## src/rtl/int_pending_ctrl.sv

```systemverilog
// rtl/int_pending_ctrl.sv - ESTAT.IS source collection and handshaked interrupt request
// Holds the SWI/TI/IPI pending bits, synchronises HWI lines, and raises int_req towards the commit unit.
module int_pending_ctrl #(
    parameter int SYNC_STAGES  = 2,
    parameter int BLOCK_CYCLES = 2
) (
    input  logic        clk,
    input  logic        rst_n,
    input  logic [7:0]  i_hwi_in,
    input  logic        i_ipi_in,
    input  logic        i_ipi_clr,
    input  logic [1:0]  i_swi,
    input  logic [1:0]  i_swi_clr,
    input  logic        i_ti,
    input  logic        i_ti_clr,
    input  logic        i_ie,
    input  logic [12:0] i_lie,
    output logic [12:0] o_is,
    output logic        o_int_req,
    input  logic        i_int_ack
);

    typedef enum logic [1:0] {
        ST_IDLE  = 2'd0,
        ST_REQ   = 2'd1,
        ST_BLOCK = 2'd2
    } state_t;

    localparam logic [2:0] CNT_LOAD = 3'(BLOCK_CYCLES - 1);

    logic [SYNC_STAGES-1:0][7:0] r_hwi_sync;
    logic [1:0]                  r_swi;
    logic                        r_ti;
    logic                        r_ipi;
    state_t                      r_state;
    logic [2:0]                  r_cnt;

    state_t                      w_state_next;
    logic [2:0]                  w_cnt_next;
    logic [12:0]                 w_is;
    logic                        w_pend;

    // Set has priority over clear so a new event arriving with a clear is never lost.
    always_ff @(posedge clk or negedge rst_n) begin
        if (!rst_n) begin
            r_hwi_sync <= '0;
            r_swi      <= 2'b00;
            r_ti       <= 1'b0;
            r_ipi      <= 1'b0;
        end else begin
            r_hwi_sync <= {r_hwi_sync[SYNC_STAGES-2:0], i_hwi_in};
            r_swi      <= (r_swi & ~i_swi_clr) | i_swi;
            r_ti       <= i_ti | (r_ti & ~i_ti_clr);
            r_ipi      <= i_ipi_in | (r_ipi & ~i_ipi_clr);
        end
    end

    assign w_is   = {r_ipi, r_ti, 1'b0, r_hwi_sync[SYNC_STAGES-1], r_swi};
    assign w_pend = i_ie & (|(w_is & i_lie));
    assign o_is   = w_is;

    always_ff @(posedge clk or negedge rst_n) begin
        if (!rst_n) begin
            r_state <= ST_IDLE;
            r_cnt   <= 3'd0;
        end else begin
            r_state <= w_state_next;
            r_cnt   <= w_cnt_next;
        end
    end

    // BLOCK masks the request while the core's IE clear is still in flight.
    always_comb begin
        w_state_next = r_state;
        w_cnt_next   = r_cnt;
        case (r_state)
            ST_IDLE: begin
                if (w_pend) begin
                    w_state_next = ST_REQ;
                end
            end
            ST_REQ: begin
                if (i_int_ack) begin
                    w_state_next = ST_BLOCK;
                    w_cnt_next   = CNT_LOAD;
                end else if (!w_pend) begin
                    w_state_next = ST_IDLE;
                end
            end
            ST_BLOCK: begin
                if (r_cnt == 3'd0) begin
                    w_state_next = ST_IDLE;
                end else begin
                    w_cnt_next = r_cnt - 3'd1;
                end
            end
            default: begin
                w_state_next = ST_IDLE;
                w_cnt_next   = 3'd0;
            end
        endcase
    end

    assign o_int_req = (r_state == ST_REQ);

endmodule

```

## config.mk

```make
export PLATFORM = asap7
export DESIGN_NAME = int_pending_ctrl
export DESIGN_NICKNAME = d
export VERILOG_FILES = /design/src/rtl/int_pending_ctrl.sv
export SDC_FILE = /design/constraint.sdc
export NUM_CORES = 1
export LEC_CHECK = 0
export BUFFER_PORTS_ARGS = -buffer_cell BUFx4_ASAP7_75t_R
export CAP_MARGIN = 20
export CORE_MARGIN = 1
export CORE_UTILIZATION = 35
export CORNER = TC
export DETAILED_ROUTE_END_ITERATION = 8
export PLACE_DENSITY = 0.63
export SLEW_MARGIN = 20
export SYNTH_ARGS = -nofsm -noshare
export SYNTH_HDL_FRONTEND = slang
export SYNTH_SLANG_ARGS = --single-unit
export TNS_END_PERCENT = 1
```

## constraint.sdc

```tcl
# times in ps, capacitances in fF
create_clock -name clk -period 555 [get_ports clk]
set_clock_uncertainty 15 [all_clocks]
set_input_delay 27.75 -clock clk [delete_from_list [all_inputs] [get_ports clk]]
set_output_delay 27.75 -clock clk [all_outputs]
set_load 1 [all_outputs]
```

## asap7_excerpts/config.mk

```make
# Excerpt of asap7/config.mk
# A value set with ?= is a default, which the design's own settings replace.
export DONT_USE_CELLS          = *x1p*_ASAP7* *xp*_ASAP7*
export DONT_USE_CELLS          += SDF* ICG*
export IO_PLACER_H             ?= M4
export IO_PLACER_V             ?= M5
export MIN_ROUTING_LAYER       ?= M2
export MIN_CLK_ROUTING_LAYER   ?= M4
export MAX_ROUTING_LAYER       ?= M7
```

## asap7_excerpts/tech.lef

```lef
# Excerpt of asap7/lef/asap7_tech_1x_201209.lef
LAYER M1
  TYPE ROUTING ;
  DIRECTION VERTICAL ;
  PITCH 0.036 ;
  WIDTH 0.018 ;
END M1
LAYER M2
  TYPE ROUTING ;
  DIRECTION HORIZONTAL ;
  WIDTH 0.018 ;
  PITCH 0.045 0.036 ;
END M2
LAYER M3
  TYPE ROUTING ;
  DIRECTION VERTICAL ;
  PITCH 0.036 ;
  WIDTH 0.018 ;
END M3
LAYER M4
  TYPE ROUTING ;
  DIRECTION HORIZONTAL ;
  PITCH 0.048 ;
  WIDTH 0.024 ;
END M4
LAYER M5
  TYPE ROUTING ;
  DIRECTION VERTICAL ;
  PITCH 0.048 ;
  WIDTH 0.024 ;
END M5
LAYER M6
  TYPE ROUTING ;
  DIRECTION HORIZONTAL ;
  PITCH 0.064 ;
  WIDTH 0.032 ;
END M6
LAYER M7
  TYPE ROUTING ;
  DIRECTION VERTICAL ;
  PITCH 0.064 ;
  WIDTH 0.032 ;
  TYPE ROUTING ;
  DIRECTION VERTICAL ;
END M7
# Excerpt of asap7/lef/asap7sc7p5t_28_R_1x_220121a.lef
SITE asap7sc7p5t
  CLASS CORE ;
  SIZE 0.054 BY 0.270 ;
END asap7sc7p5t
```

## asap7_excerpts/setRC.tcl

```tcl
# Excerpt of asap7/setRC.tcl
# kohm/um and fF/um, for estimates until the routed wires are extracted.
set_layer_rc -layer M2 -resistance 4.62311E-02 -capacitance 1.84542E-01
set_layer_rc -layer M3 -resistance 3.63251E-02 -capacitance 1.53955E-01
set_layer_rc -layer M4 -resistance 2.03083E-02 -capacitance 1.89434E-01
set_layer_rc -layer M5 -resistance 1.93005E-02 -capacitance 1.71593E-01
set_layer_rc -layer M6 -resistance 1.18619E-02 -capacitance 1.76146E-01
set_layer_rc -layer M7 -resistance 1.25311E-02 -capacitance 1.47030E-01
set_wire_rc -signal -resistance 3.23151E-02 -capacitance 1.73323E-01
set_wire_rc -clock -resistance 5.13971E-02 -capacitance 1.44549E-01
```

## asap7_excerpts/cells.lib

```liberty
/* An excerpt, not the whole library; the values are those that the flow read. It holds, for a
   selection of cell families, the type with the most total area after synthesis of run 1. It also
   covers part of the worst setup path after synthesis of run 1. Some of that path's arcs have their
   delay table, with only the index points near the path's slews and loads. Of an arc's conditions,
   only those that set its delay on the path are kept. Units and nominal conditions, the same in
   each file, are given once. Everything else is left out. */
/* asap7/lib/NLDM/asap7sc7p5t_AO_RVT_TT_nldm_211120.lib.gz */
library (asap7sc7p5t_AO_RVT_TT_nldm_211120) {
  delay_model : table_lookup;
  capacitive_load_unit (1,ff);
  leakage_power_unit : "1pW";
  time_unit : "1ps";
  voltage_unit : "1V";
  nom_temperature : 25;
  nom_voltage : 0.7;
  operating_conditions (PVT_0P7V_25C) {
    process : 1;
    temperature : 25;
    voltage : 0.7;
  }
  lu_table_template (delay_template_7x7_x1) {
    variable_1 : input_net_transition;
    variable_2 : total_output_net_capacitance;
  }
  cell (AO22x2_ASAP7_75t_R) {
    area : 0.1458;
    pin (Y) {
      direction : output;
      function : "(A1 * A2) + (B1 * B2)";
      timing () {
        related_pin : "B1";
        timing_sense : positive_unate;
        timing_type : combinational;
        when : "(!A1 * A2 * B2)";
        cell_fall (delay_template_7x7_x1) {
          index_1 ("10, 20, 40");
          index_2 ("1.44, 2.88");
          values ( \
            "27.6212, 31.1223", \
            "30.5679, 34.0833", \
            "37.2346, 40.7668" \
          );
        }
      }
    }
    pin (A1) {
      direction : input;
      capacitance : 0.510194;
    }
    pin (A2) {
      direction : input;
      capacitance : 0.558678;
    }
    pin (B1) {
      direction : input;
      capacitance : 0.546109;
    }
    pin (B2) {
      direction : input;
      capacitance : 0.584891;
    }
  }
}
/* asap7/lib/NLDM/asap7sc7p5t_INVBUF_RVT_TT_nldm_220122.lib.gz */
library (asap7sc7p5t_INVBUF_RVT_TT_nldm_211120) {
  cell (BUFx2_ASAP7_75t_R) {
    area : 0.0729;
    leakage_power () {
      value : 136.426;
    }
    pin (Y) {
      direction : output;
      function : "A";
    }
    pin (A) {
      direction : input;
      capacitance : 0.534279;
    }
  }
  cell (INVx1_ASAP7_75t_R) {
    area : 0.04374;
    leakage_power () {
      value : 51.1588;
    }
    pin (Y) {
      direction : output;
      function : "!A";
    }
    pin (A) {
      direction : input;
      capacitance : 0.619928;
    }
  }
}
/* asap7/lib/NLDM/asap7sc7p5t_OA_RVT_TT_nldm_211120.lib.gz */
library (asap7sc7p5t_OA_RVT_TT_nldm_211120) {
  lu_table_template (delay_template_7x7_x1) {
    variable_1 : input_net_transition;
    variable_2 : total_output_net_capacitance;
  }
  cell (OA211x2_ASAP7_75t_R) {
    area : 0.11664;
    pin (Y) {
      direction : output;
      function : "(A1 * B * C) + (A2 * B * C)";
      timing () {
        related_pin : "A1";
        timing_sense : positive_unate;
        timing_type : combinational;
        cell_fall (delay_template_7x7_x1) {
          index_1 ("5, 10, 20");
          index_2 ("1.44, 2.88");
          values ( \
            "31.6938, 35.6554", \
            "32.9037, 36.8356", \
            "35.2463, 39.199" \
          );
        }
      }
    }
    pin (A1) {
      direction : input;
      capacitance : 0.488092;
    }
    pin (A2) {
      direction : input;
      capacitance : 0.516908;
    }
    pin (B) {
      direction : input;
      capacitance : 0.393812;
    }
    pin (C) {
      direction : input;
      capacitance : 0.404454;
    }
  }
}
/* asap7/lib/NLDM/asap7sc7p5t_SEQ_RVT_TT_nldm_220123.lib */
library (asap7sc7p5t_SEQ_RVT_TT_nldm_220123) {
  lu_table_template (delay_template_7x7) {
    variable_1 : input_net_transition;
    variable_2 : total_output_net_capacitance;
  }
  cell (DFFASRHQNx1_ASAP7_75t_R) {
    area : 0.37908;
    leakage_power () {
      value : 288.555;
    }
    pin (QN) {
      direction : output;
      function : "IQN";
      timing () {
        related_pin : "CLK";
        timing_sense : non_unate;
        timing_type : rising_edge;
        cell_rise (delay_template_7x7) {
          index_1 ("5, 10, 20");
          index_2 ("1.44, 2.88");
          values ( \
            "56.4726, 65.0016", \
            "58.1956, 66.7304", \
            "61.5683, 70.0939" \
          );
        }
      }
    }
    pin (CLK) {
      direction : input;
      capacitance : 0.462899;
    }
    pin (D) {
      direction : input;
      capacitance : 0.561679;
    }
    pin (RESETN) {
      direction : input;
      capacitance : 0.73979;
    }
    pin (SETN) {
      direction : input;
      capacitance : 1.07945;
    }
    ff (IQN,IQNN) {
      clear : "!SETN";
      clocked_on : "CLK";
      next_state : "!D";
      preset : "!RESETN";
    }
  }
}
/* asap7/lib/NLDM/asap7sc7p5t_SIMPLE_RVT_TT_nldm_211120.lib.gz */
library (asap7sc7p5t_SIMPLE_RVT_TT_nldm_211120) {
  lu_table_template (delay_template_7x7_x1) {
    variable_1 : input_net_transition;
    variable_2 : total_output_net_capacitance;
  }
  cell (OR4x1_ASAP7_75t_R) {
    area : 0.10206;
    pin (Y) {
      direction : output;
      function : "(A) + (B) + (C) + (D)";
      timing () {
        related_pin : "D";
        timing_sense : positive_unate;
        timing_type : combinational;
        cell_fall (delay_template_7x7_x1) {
          index_1 ("5, 10");
          index_2 ("0.72, 1.44, 2.88");
          values ( \
            "36.674, 40.7448, 47.3437", \
            "37.6846, 41.7428, 48.3407" \
          );
        }
      }
    }
    pin (A) {
      direction : input;
      capacitance : 0.596175;
    }
    pin (B) {
      direction : input;
      capacitance : 0.551855;
    }
    pin (C) {
      direction : input;
      capacitance : 0.547777;
    }
    pin (D) {
      direction : input;
      capacitance : 0.567232;
    }
  }
}
```

# Use of the excerpt's cells after synthesis of run 1

Cells by type:

| cell                          | number | area of all instances (um^2) |
|---|---|---|
| DFFASRHQNx1                   | 25     | 9.477 |
| INVx1                         | 19     | 0.831 |
| BUFx2                         | 11     | 0.802 |
| AO22x2                        | 2      | 0.292 |
| OA211x2                       | 1      | 0.117 |
| OR4x1                         | 1      | 0.102 |
| types not in the excerpt (14) | 33     | 2.843 |
| total                         | 92     | 14.463 |

# Slew, load and delay along the worst setup path after synthesis of run 1

No wires, ideal clock.

Kind: register to register
Clock arrival at the launching flip-flop: 0.0 ps

Arc by arc:

| cell        | arc       | transitions  | input slew (ps) | load (fF) | cell delay (ps) | output arrival (ps) |
|---|---|---|---|---|---|---|
| DFFASRHQNx1 | CLK -> QN | rise -> rise | 0.0             | 2.34      | 60.1            | 60.1 |
| INVx4       | A -> Y    | rise -> fall | 34.4            | 1.64      | 10.0            | 70.0 |
| AO22x2      | B1 -> Y   | fall -> fall | 10.6            | 0.57      | 25.7            | 95.7 |
| OR4x1       | D -> Y    | fall -> fall | 8.8             | 0.49      | 36.1            | 131.8 |
| OA211x2     | A1 -> Y   | fall -> fall | 12.4            | 0.56      | 31.1            | 162.9 |

Arrival: 162.9 ps
Required time: 531.5 ps
Slack: 368.6 ps

==> results of run 1 <==
layout make-up:
class                      instances  area share
inverter                          29      0.0616
clock inverter                     1     0.00366
clock buffer                       3     0.00915
multi-input combinational         25       0.110
sequential                        25       0.396
timing repair buffer              86       0.316
tie                               26      0.0476
tap                               46      0.0561
tightest hold or removal path: cells and delay by family:
family | cells | cell delay (ps)
AOI/OAI and AO/OA | 1 | 19
buffers and inverters | 3 | 43
report_power, final:
| part | switching (W) | total [W] | internal (W) |
|---|---|---|---|
| Clock | 0.0000163 | 0.0000229 | 0.00000654 |
| Combinational | 0.0000126 | 0.0000320 | 0.0000194 |
| Sequential | 0.00000312 | 0.0000499 | 0.0000468 |
metal layers:
layer | GRT usage | vias to the layer above | share of wire
M2 | 0.0772 | 550 | 0.26
M1 | - | 446 | -
M3 | 0.106 | 60 | 0.53
M7 | 0 | - | 0
M5 | 0.0340 | 0 | 0.13
M4 | 0.0258 | 37 | 0.080
M6 | 0 | 0 | 0
Yosys cell counts:
cell,n
AND2x2,2
AND3x1,1
AO21x1,7
AO221x1,1
AO22x1,3
AO22x2,2
AO32x1,2
BUFx2,11
DFFASRHQNx1,25
INVx1,19
INVx2,7
INVx3,2
INVx4,1
NAND2x1,1
NOR2x1,2
OA211x2,1
OA21x2,2
OR4x1,1
TIEHIx1,1
TIELOx1,1
stage by stage:
stage / util / power, W / setup WS, ps / instances
2_1_floorplan: - / 0.0000677 / 369 / 116
3_3_place_gp: 0.519 / 0.0000779 / 362 / 195
3_5_place_dp: 0.519 / 0.0000783 / 361 / 195
4_1_cts: 0.602 / 0.000106 / 306 / 240
5_1_grt: 0.604 / 0.000109 / 295 / 241
6_report: 0.604 / 0.000105 / 307 / 241
sequential cells by signal (all words and copies together) (netlist names):
| name | cells |
|---|---|
| r_ipi | 1 |
| r_cnt | 3 |
| r_hwi_sync | 8 |
| r_ti | 1 |
| r_swi | 2 |
| r_state | 2 |
| o_is | 8 |
final timing paths:
check                                         from                      end  slack (ps)  cells past startpoint
max                         r_state[0]$_DFFE_PN0P_                o_int_req         307                      3
min                                       i_ti_clr           r_ti$_DFF_PN0_           2                      4
max reg2reg                        r_ipi$_DFF_PN0_   r_state[0]$_DFFE_PN0P_         357                      4
min reg2reg                r_hwi_sync[4]$_DFF_PN0_        o_is[6]$_DFF_PN0_          27                      1
max in group asynchronous                    rst_n       r_swi[0]$_DFF_PN0_         490                      3
min in group asynchronous                    rst_n  r_hwi_sync[3]$_DFF_PN0_           7                      3
cells by family after synthesis:
kind of cell	count (synthesis)	share of synthesized area
other	2	0.00605
AND/OR/NAND/NOR	7	0.0433
buffers and inverters	40	0.157
flip-flops	25	0.655
AO/OA/AOI/OAI	18	0.138
==> summary.txt, run 1 <==
Outcome
  • Status: completed

Timing
  • Final setup TNS: 0 ps
  • Post-route minimum period: 248 ps
  • Final hold vios: 0
  • Measured slew at the worst slew-check pin: 104 ps
  • Final setup viols: 0
  • RSZ-0062 raised after global routing: false
  • Fmax: 4040 MHz
  • Slew HR: 0.674
  • Pins over their slew limit: 0
  • Hold WS: 2.10 ps
  • Period utilization: 0.446

Worst setup path
  • Largest stage delay, worst path: 74 ps
  • CP cell instances: INVx1 -> AND2x2 -> BUFx4
  • Worst EP required: 512 ps
  • CP bufs+invs: 2
  • Critical path's top delay family: flip-flops
  • Endpoint class of the critical path: primary output
  • WP data arrival: 205 ps
  • Crit start category: flip-flop
  • Critical-path maximum fanout: 5
  • Max stage delay cell, worst path: DFFASRHQNx1
  • Setup CP Type: reg -> out

Final layout
  • Multi-input logic area: 2.62 µm²
  • Synth-to-Final Area Change: 65.3%
  • Reg area: 9.48 µm²
  • Cell area after layout: 23.9 µm²
  • Final #Nets: 229
  • Layout cell share with drive strength beyond 1: 0.549
  • Commonest non-fill, non-tap cell in the layout: BUFx2
  • N_diodes: 0
  • Number of fill cells in the layout: 195
  • Commonest non-fill, non-tap cells in the layout: 45 x BUFx2, 44 x BUFx4, 25 x DFFASRHQNx1, 25 x TIEHIx1, 19 x INVx1

Power
  • Power per Cell Area: 4380 mW/mm²
  • Leak: 16.1 nW
  • Peak supply drop: 1590 µV

Place
  • Placement Cell Area: 20.5 µm²
  • Post-DP HPWL: 203 µm
  • GP Congestion: 0.476
  • Number of port buffers: 44

Clock network
  • Clock Sinks: 25
  • CTS H-tree lvls: 1
  • Root Driver: BUFx2
  • Post-CTS Setup Bufs: 0
  • Inserted Clock Buffers: 3
  • CTS tree: built
  • Worst-skew pair later-pin latency: 50 ps
  • Hold_buf cts: 41
  • Clock Pin Slew Worst Setup and Hold Paths: 43 ps
  • Clock Path Buffers: 2
  • Post-CTS Resized: 0

Synthesis
  • Sequential fraction of the synthesis area: 0.655
  • Synth cell types: 20
  • Avg Cell Area, Syn: 0.157 µm²
  • Area share of the largest cell type after synthesis: 0.655
  • Yosys warns: 1
  • Yosys reg bits: 25
  • Post-Syn Area: 14.5 µm²
  • Largest area contributor in the netlist: DFFASRHQNx1
  • Syn Inst Count: 92
  • Synth top area cells: DFFASRHQNx1 66%, INVx1 5.7%, BUFx2 5.5%

Route
  • Routed wire length per instance: 1.10 µm
  • DRC: 0
  • Vias after detailed routing: 1,093
  • First-pass DRT Iterations: 2
  • M3 wire len: 139 µm
  • Avg Vias per Cell: 4.54
  • Post-route ant nets: 0
  • 1st-iter DRT viols: 25
  • DR WL M4: 21 µm
  • Routed WL: 264 µm
  • M2 Routed Length: 69 µm

Floorplanning
  • Starting density of the core: 0.366
  • Total Die Area: 71.0 µm²
  • Die X: 8.43 µm
  • Site row count: 23
  • Die Y: 8.43 µm
  • Core area: 39.6 µm²
  • Io pins: 47

GRT
  • Vias in the first global route: 1,196
  • Largest net degree at the start of global routing: 26
  • GRT Total Usage: 0.0492
  • First-pass GRT wire length: 432 µm
  • Total gr overflow: 0

Hold path
  • Worst hold path class: in -> reg

Run
  • Max_cap viols: 0
Note: power is estimated with default switching activity, not from simulation.
==> run 2: changes to the inputs <==
--- a/config.mk
+++ b/config.mk
@@ -5,13 +5,14 @@
 export SDC_FILE = /design/constraint.sdc
 export NUM_CORES = 1
 export LEC_CHECK = 0
+export ABC_AREA = 1
 export BUFFER_PORTS_ARGS = -buffer_cell BUFx4_ASAP7_75t_R
 export CAP_MARGIN = 20
 export CORE_MARGIN = 1
 export CORE_UTILIZATION = 35
 export CORNER = TC
 export DETAILED_ROUTE_END_ITERATION = 8
-export PLACE_DENSITY = 0.63
+export PLACE_DENSITY = 0.64
 export SLEW_MARGIN = 20
 export SYNTH_ARGS = -nofsm -noshare
 export SYNTH_HDL_FRONTEND = slang
==> constraint.sdc (replaced) <==
# times in ps, capacitances in fF
create_clock -name clk -period 211 [get_ports clk]
set_clock_uncertainty 15 [all_clocks]
set_input_delay 10.55 -clock clk [delete_from_list [all_inputs] [get_ports clk]]
set_output_delay 10.55 -clock clk [all_outputs]
set_load 1 [all_outputs]
==> run 2 against run 1 <==
Compared with the run above: die area rose by 8.8%; critical path depth is 3 higher; power grew to 3.3 times the previous value; sequential cell count did not move; register-to-register slack lost 350 ps; global-route usage up 0.95 points; synthesized cell count grew 27%; cell count is 22% higher; via count rose by 22%; non-clock buffer count up 27; critical path type is now reg -> reg; highest routed layer unchanged.
==> summary.txt, run 2 <==
Place
  • Post-Place Cells: 223
  • Post-DP HPWL: 239 µm
  • Number of port buffers: 44
  • GP Congestion: 0.507
  • Placement Cell Area: 22.4 µm²

Clock network
  • Clock Sinks: 25
  • Worst-skew pair later-pin latency: 51 ps
  • CTS H-tree lvls: 1
  • Clock Pin Slew Worst Setup and Hold Paths: 45 ps
  • Inserted Clock Buffers: 3
  • Root Driver: BUFx2
  • Clock Path Buffers: 2
  • CTS tree: built

Final layout
  • Commonest non-fill, non-tap cells in the layout: 66 x BUFx2, 43 x BUFx4, 32 x INVx1
  • Synth-to-Final Area Change: 72.3%
  • Cell area after layout: 27.8 µm²
  • Reg area: 9.48 µm²
  • Layout cell share with drive strength beyond 1: 0.518
  • Final #Nets: 281
  • Commonest non-fill, non-tap cell in the layout: BUFx2
  • Number of fill cells in the layout: 230
  • Fin cells: 295
  • N_diodes: 0
  • Multi-input logic area: 4.11 µm²

Synthesis
  • Avg Cell Area, Syn: 0.138 µm²
  • Most common cell in the netlist: INVx1
  • Sequential fraction of the synthesis area: 0.587
  • Yosys warns: 1
  • Post-synth ARST share: 1.00
  • Yosys reg bits: 25
  • Area share of the largest cell type after synthesis: 0.587
  • Synth top cells by count: 33 x INVx1, 25 x DFFASRHQNx1, 13 x NAND2x1, 11 x BUFx2
  • Synth cell types: 17
  • Synth top area cells: DFFASRHQNx1 59%, INVx1 8.9%, NAND2x1 7.0%
  • Most used DFF post-synth: DFFASRHQNx1
  • Syn Inst Count: 117
  • Largest area contributor in the netlist: DFFASRHQNx1
  • Post-Syn Area: 16.2 µm²

Route
  • 1st-iter DRT viols: 6
  • First-pass DRT Iterations: 2
  • DRC: 0
  • Routed wire length per instance: 1.15 µm
  • Avg Vias per Cell: 4.54
  • Post-route ant nets: 0
  • Vias after detailed routing: 1,338
  • Routed WL: 339 µm

Timing
  • Period utilization: 0.988
  • Hold WS: 5.62 ps
  • Fmax: 4800 MHz
  • Measured slew at the worst slew-check pin: 110 ps
  • Slew HR: 0.658
  • Final setup viols: 0
  • RSZ-0062 raised after global routing: true
  • Final hold vios: 0
  • Pins over their slew limit: 0
  • Post-route minimum period: 209 ps

Floorplanning
  • Starting density of the core: 0.369
  • Die X: 8.79 µm
  • Total Die Area: 77.3 µm²
  • Core area: 43.7 µm²
  • Die Y: 8.79 µm
  • Site row count: 24
  • Io pins: 47

Worst setup path
  • Reg2Reg Depth: 6
  • Max stage delay cell, worst path: DFFASRHQNx1
  • Critical-path maximum fanout: 5
  • Worst EP required: 244 ps
  • Largest stage delay, worst path: 70 ps
  • Crit start category: flip-flop
  • Endpoint class of the critical path: flip-flop
  • CP cell instances: BUFx3 -> OA21x2 -> INVx2 -> OAI21x1 -> NAND2x1 -> OAI21x1
  • Crit path top cell by count: OAI21x1
  • Reg-to-reg endpoint: r_cnt[0]$_DFFE_PN0P_
  • Setup CP Type: reg -> reg
  • Worst reg2reg startpoint: r_state[0]$_DFFE_PN0P_
  • Worst reg2reg setup slack: 2 ps
  • WP data arrival: 241 ps

GRT
  • GRT Total Usage: 0.0587
  • Total gr overflow: 0
  • Largest net degree at the start of global routing: 26
  • Vias in the first global route: 1,460
  • First-pass GRT wire length: 573 µm

Outcome
  • Status: completed

Hold path
  • Worst hold path class: in -> async

Power
  • Peak supply drop: 2870 µV
  • Power per Cell Area: 12,400 mW/mm²
  • Total power: 0.000344 W
  • Leak: 19.6 nW

Run
  • Max_cap viols: 0
[run 2: cell types whose count changed in the layout (fill, tap and decap cells not counted), moves of 4 or more]
cell     before  now
BUFx2        45   66
BUFx3         0    6
INVx1        19   32
NAND2x1       1   13
NOR2x1        2    6
OAI21x1       0    5
[run 2: metal layers]
layer	track usage	part of all wire	wire length (µm)	up-vias
M2	0.0855	0.28	95	676
M1	-	-	-	556
M5	0.0376	0.10	34	0
M7	0	0	0	-
M6	0	0	0	0
M3	0.138	0.55	188	66
M4	0.0231	0.062	21	40
[run 2: cell families (layout without fill, tap and decap cells)]
kind of cell	count (synthesis)	count (layout)	share of synthesized area
buffers and inverters	49	155	0.157
flip-flops	25	25	0.587
AND/OR/NAND/NOR	24	24	0.139
AO/OA/AOI/OAI	17	17	0.112
other	2	26	0.00542
[run 2: worst max-delay path by stage]
stage / cells past startpoint / start / slack (ps) / to
after floorplan: 4 / r_state[0]$_DFFE_PN0P_ / 8 / r_cnt[0]$_DFFE_PN0P_
after global placement: 5 / r_cnt[0]$_DFFE_PN0P_ / 10 / r_cnt[1]$_DFFE_PN0P_
after detailed placement: 5 / r_cnt[0]$_DFFE_PN0P_ / 5 / r_cnt[1]$_DFFE_PN0P_
after CTS: 5 / r_state[0]$_DFFE_PN0P_ / 1 / r_cnt[2]$_DFFE_PN0P_
after global routing: 5 / r_cnt[1]$_DFFE_PN0P_ / -5 / r_cnt[0]$_DFFE_PN0P_
final: 6 / r_state[0]$_DFFE_PN0P_ / 2 / r_cnt[0]$_DFFE_PN0P_
[run 2: repair_timing]
action / in CTS / in global routing
resized for setup: 3 / 1
pin swaps: 1 / 3
gates cloned: 0 / 0
hold endpoints to repair: 40 / 0
hold buffers: 63 / 0
setup buffers: 5 / 0
endpoints found under the setup margin: 1 / 5
[run 2: final cells by class]
class                      count  area share
clock inverter                 1     0.00314
sequential                    25       0.340
clock buffer                   3     0.00786
inverter                      38      0.0629
tie                           26      0.0409
timing repair buffer         113       0.347
tap                           48      0.0503
multi-input combinational     41       0.148
[run 2: stage by stage]
stage / setup TNS (ps) / utilization / worst slack (ps)
2_1_floorplan: 0 / - / 8.14
5_1_grt: -10.2 / 0.636 / -5.01
4_1_cts: 0 / 0.636 / 1.19
3_3_place_gp: 0 / 0.512 / 9.64
3_5_place_dp: 0 / 0.512 / 5.21
6_report: 0 / 0.636 / 2.45
[run 2: where the power goes]
group | total, W | leakage (nW) | switching (W) | internal, W
Sequential | 0.000139 | 4.43 | 0.00000890 | 0.000130
Combinational | 0.000144 | 14.9 | 0.0000683 | 0.0000754
Clock | 0.0000614 | 0.307 | 0.0000442 | 0.0000172
Total | 0.000344 | 19.6 | 0.000121 | 0.000223
[run 2: critical path: cells and delay by family (launching register included)]
family | cells | cell delay, ps
simple gates | 1 | 22
compound gates | 3 | 62
buf+inv | 2 | 35
flops | 1 | 70
==> run 3: changes to the inputs <==
--- a/config.mk
+++ b/config.mk
@@ -6,7 +6,7 @@
 export NUM_CORES = 1
 export LEC_CHECK = 0
 export ABC_AREA = 1
-export BUFFER_PORTS_ARGS = -buffer_cell BUFx4_ASAP7_75t_R
+export BUFFER_PORTS_ARGS = -buffer_cell BUFx2_ASAP7_75t_R
 export CAP_MARGIN = 20
 export CORE_MARGIN = 1
 export CORE_UTILIZATION = 35
==> run 3 against run 2 <==
Compared with the run above: the flow now finishes with violations (negative setup slack); largest cell class is now registers; combinational power is 6% lower; clock power grew 1%; first-iteration DRC count shrank 17%; critical path depth is the same; wire length rose by 0.59%; sequential share of layout area increased by 1.2 points.
==> summary.txt, run 3 (synthesis results as in run 2) <==
Clock network
  • Root Driver: BUFx2
  • Worst-skew pair later-pin latency: 51 ps
  • Clock Sinks: 25
  • CTS H-tree lvls: 1
  • Inserted Clock Buffers: 3
  • CTS tree: built
  • Clock Pin Slew Worst Setup and Hold Paths: 45 ps
  • Clock Path Buffers: 2

Worst setup path
  • Crit start category: flip-flop
  • CP cell instances: BUFx3 -> OA21x2 -> INVx2 -> OAI21x1 -> NAND2x1 -> OAI21x1
  • Crit path top cell by count: OAI21x1
  • Max stage delay cell, worst path: DFFASRHQNx1
  • CP bufs+invs: 2
  • WP data arrival: 246 ps
  • Setup CP Type: reg -> reg
  • Largest stage delay, worst path: 75 ps
  • Endpoint class of the critical path: flip-flop
  • Critical-path maximum fanout: 5
  • Worst EP required: 244 ps
  • Critical path's top delay family: flip-flops

Run
  • Max_cap viols: 0

Timing
  • Final setup TNS: -1.64 ps
  • RSZ-0062 raised after global routing: true
  • Hold WS: 3.41 ps
  • Final hold vios: 0
  • Pins over their slew limit: 0
  • Final setup viols: 1
  • Fmax: 4700 MHz
  • Period utilization: 1.01
  • Slew HR: 0.653
  • Setup ws final: -1.64 ps
  • Post-route minimum period: 213 ps
  • Measured slew at the worst slew-check pin: 111 ps

Floorplanning
  • Core area: 43.7 µm²
  • Site row count: 24
  • Io pins: 47
  • Starting density of the core: 0.369
  • Total Die Area: 77.3 µm²
  • Die X: 8.79 µm
  • Die Y: 8.79 µm

Final layout
  • Final #Nets: 286
  • Fin cells: 300
  • N_diodes: 0
  • Synth-to-Final Area Change: 66.4%
  • Layout cell share with drive strength beyond 1: 0.532
  • Commonest non-fill, non-tap cells in the layout: 115 x BUFx2, 31 x INVx1, 25 x DFFASRHQNx1, 25 x TIEHIx1, 13 x NAND2x1
  • Commonest non-fill, non-tap cell in the layout: BUFx2

GRT
  • GRT Total Usage: 0.0581
  • Vias in the first global route: 1,453
  • First-pass GRT wire length: 560 µm
  • Largest net degree at the start of global routing: 26
  • Total gr overflow: 0

Route
  • Vias after detailed routing: 1,370
  • Post-route ant nets: 0
  • M3 wire len: 175 µm
  • M2 Routed Length: 95 µm
  • DRC: 0
  • 1st-iter DRT viols: 5
  • First-pass DRT Iterations: 2
  • Avg Vias per Cell: 4.57
  • DR WL M4: 22 µm
  • Routed WL: 341 µm
  • Routed wire length per instance: 1.14 µm

Power
  • Peak supply drop: 3210 µV
  • Power per Cell Area: 12,500 mW/mm²
  • Leak: 17.6 nW

Place
  • Number of port buffers: 44
  • GP Congestion: 0.498
  • Post-DP HPWL: 232 µm
  • Post-Place Cells: 223

Outcome
  • Failing checks: negative setup slack
  • Status: finished with violations

Hold path
  • Worst hold path class: in -> reg
==> run 3: cell types whose count changed in the layout (fill, tap and decap cells not counted) <==
cell	before	now
BUFx2	66	115
INVx1	32	31
INVx2	6	7
BUFx6f	1	0
BUFx4	43	0
==> run 3: metal layers <==
layer / track usage / part of all wire / vias up
M1: - / - / 566
M2: 0.0891 / 0.28 / 700
M3: 0.125 / 0.51 / 59
M4: 0.0225 / 0.065 / 45
M5: 0.0483 / 0.14 / 0
M6: 0 / 0 / 0
M7: 0 / 0 / -
==> run 3: cell type report <==
class	instances	area [µm²]
Multi-Input combinational cell	41	4.11
Inverter	38	1.76
Tap cell	48	1.40
Timing Repair Buffer	118	8.69
Fill cell	250	16.9
Clock buffer	3	0.219
Tie cell	26	1.14
Clock inverter	1	0.0875
Sequential cell	25	9.48
==> run 3: final timing paths <==
| kind | from | endpoint | slack (ps) | depth (start not counted) |
|---|---|---|---|---|
| max | r_state[1]$_DFFE_PN0P_ | r_cnt[1]$_DFFE_PN0P_ | -2 | 6 |
| min | i_hwi_in[0] | r_hwi_sync[0]$_DFF_PN0_ | 3 | 5 |
| max reg2reg | r_state[1]$_DFFE_PN0P_ | r_cnt[1]$_DFFE_PN0P_ | -2 | 6 |
| min reg2reg | r_hwi_sync[0]$_DFF_PN0_ | o_is[2]$_DFF_PN0_ | 29 | 1 |
| max in group asynchronous | rst_n | r_hwi_sync[6]$_DFF_PN0_ | 137 | 5 |
| min in group asynchronous | rst_n | r_swi[1]$_DFF_PN0_ | 14 | 5 |
==> run 3: worst reg2reg max path: stages, from the launching register on <==
cell	delay, ps
DFFASRHQNx1	75
BUFx3	26
OA21x2	18
INVx2	10
OAI21x1	25
NAND2x1	27
OAI21x1	14
==> run 3: repair_timing <==
item / in CTS / in global routing
setup endpoints to repair: 1 / 5
setup buffers: 3 / 1
pin swaps: 0 / 1
hold buffers: 67 / 2
resized for setup: 3 / 1
endpoints found under the hold margin: 42 / 2
==> run 3: report_power, final <==
part,internal (W),switching [W],total [W],leakage [nW]
Combinational,0.0000665,0.0000680,0.000135,12.8
Sequential,0.000130,0.00000921,0.000139,4.43
Clock,0.0000172,0.0000450,0.0000623,0.307
Total,0.000214,0.000122,0.000336,17.6
==> run 3: metrics by stage <==
step / power (W) / setup WS, ps / utilization / area [µm²]
2_1_floorplan: 0.000220 / 8.14 / - / 17.2
3_3_place_gp: 0.000241 / 9.67 / 0.482 / 21.1
3_5_place_dp: 0.000244 / 5.55 / 0.482 / 21.1
4_1_cts: 0.000334 / -0.0514 / 0.609 / 26.6
5_1_grt: 0.000349 / -6.34 / 0.615 / 26.9
6_report: 0.000336 / -1.64 / 0.615 / 26.9
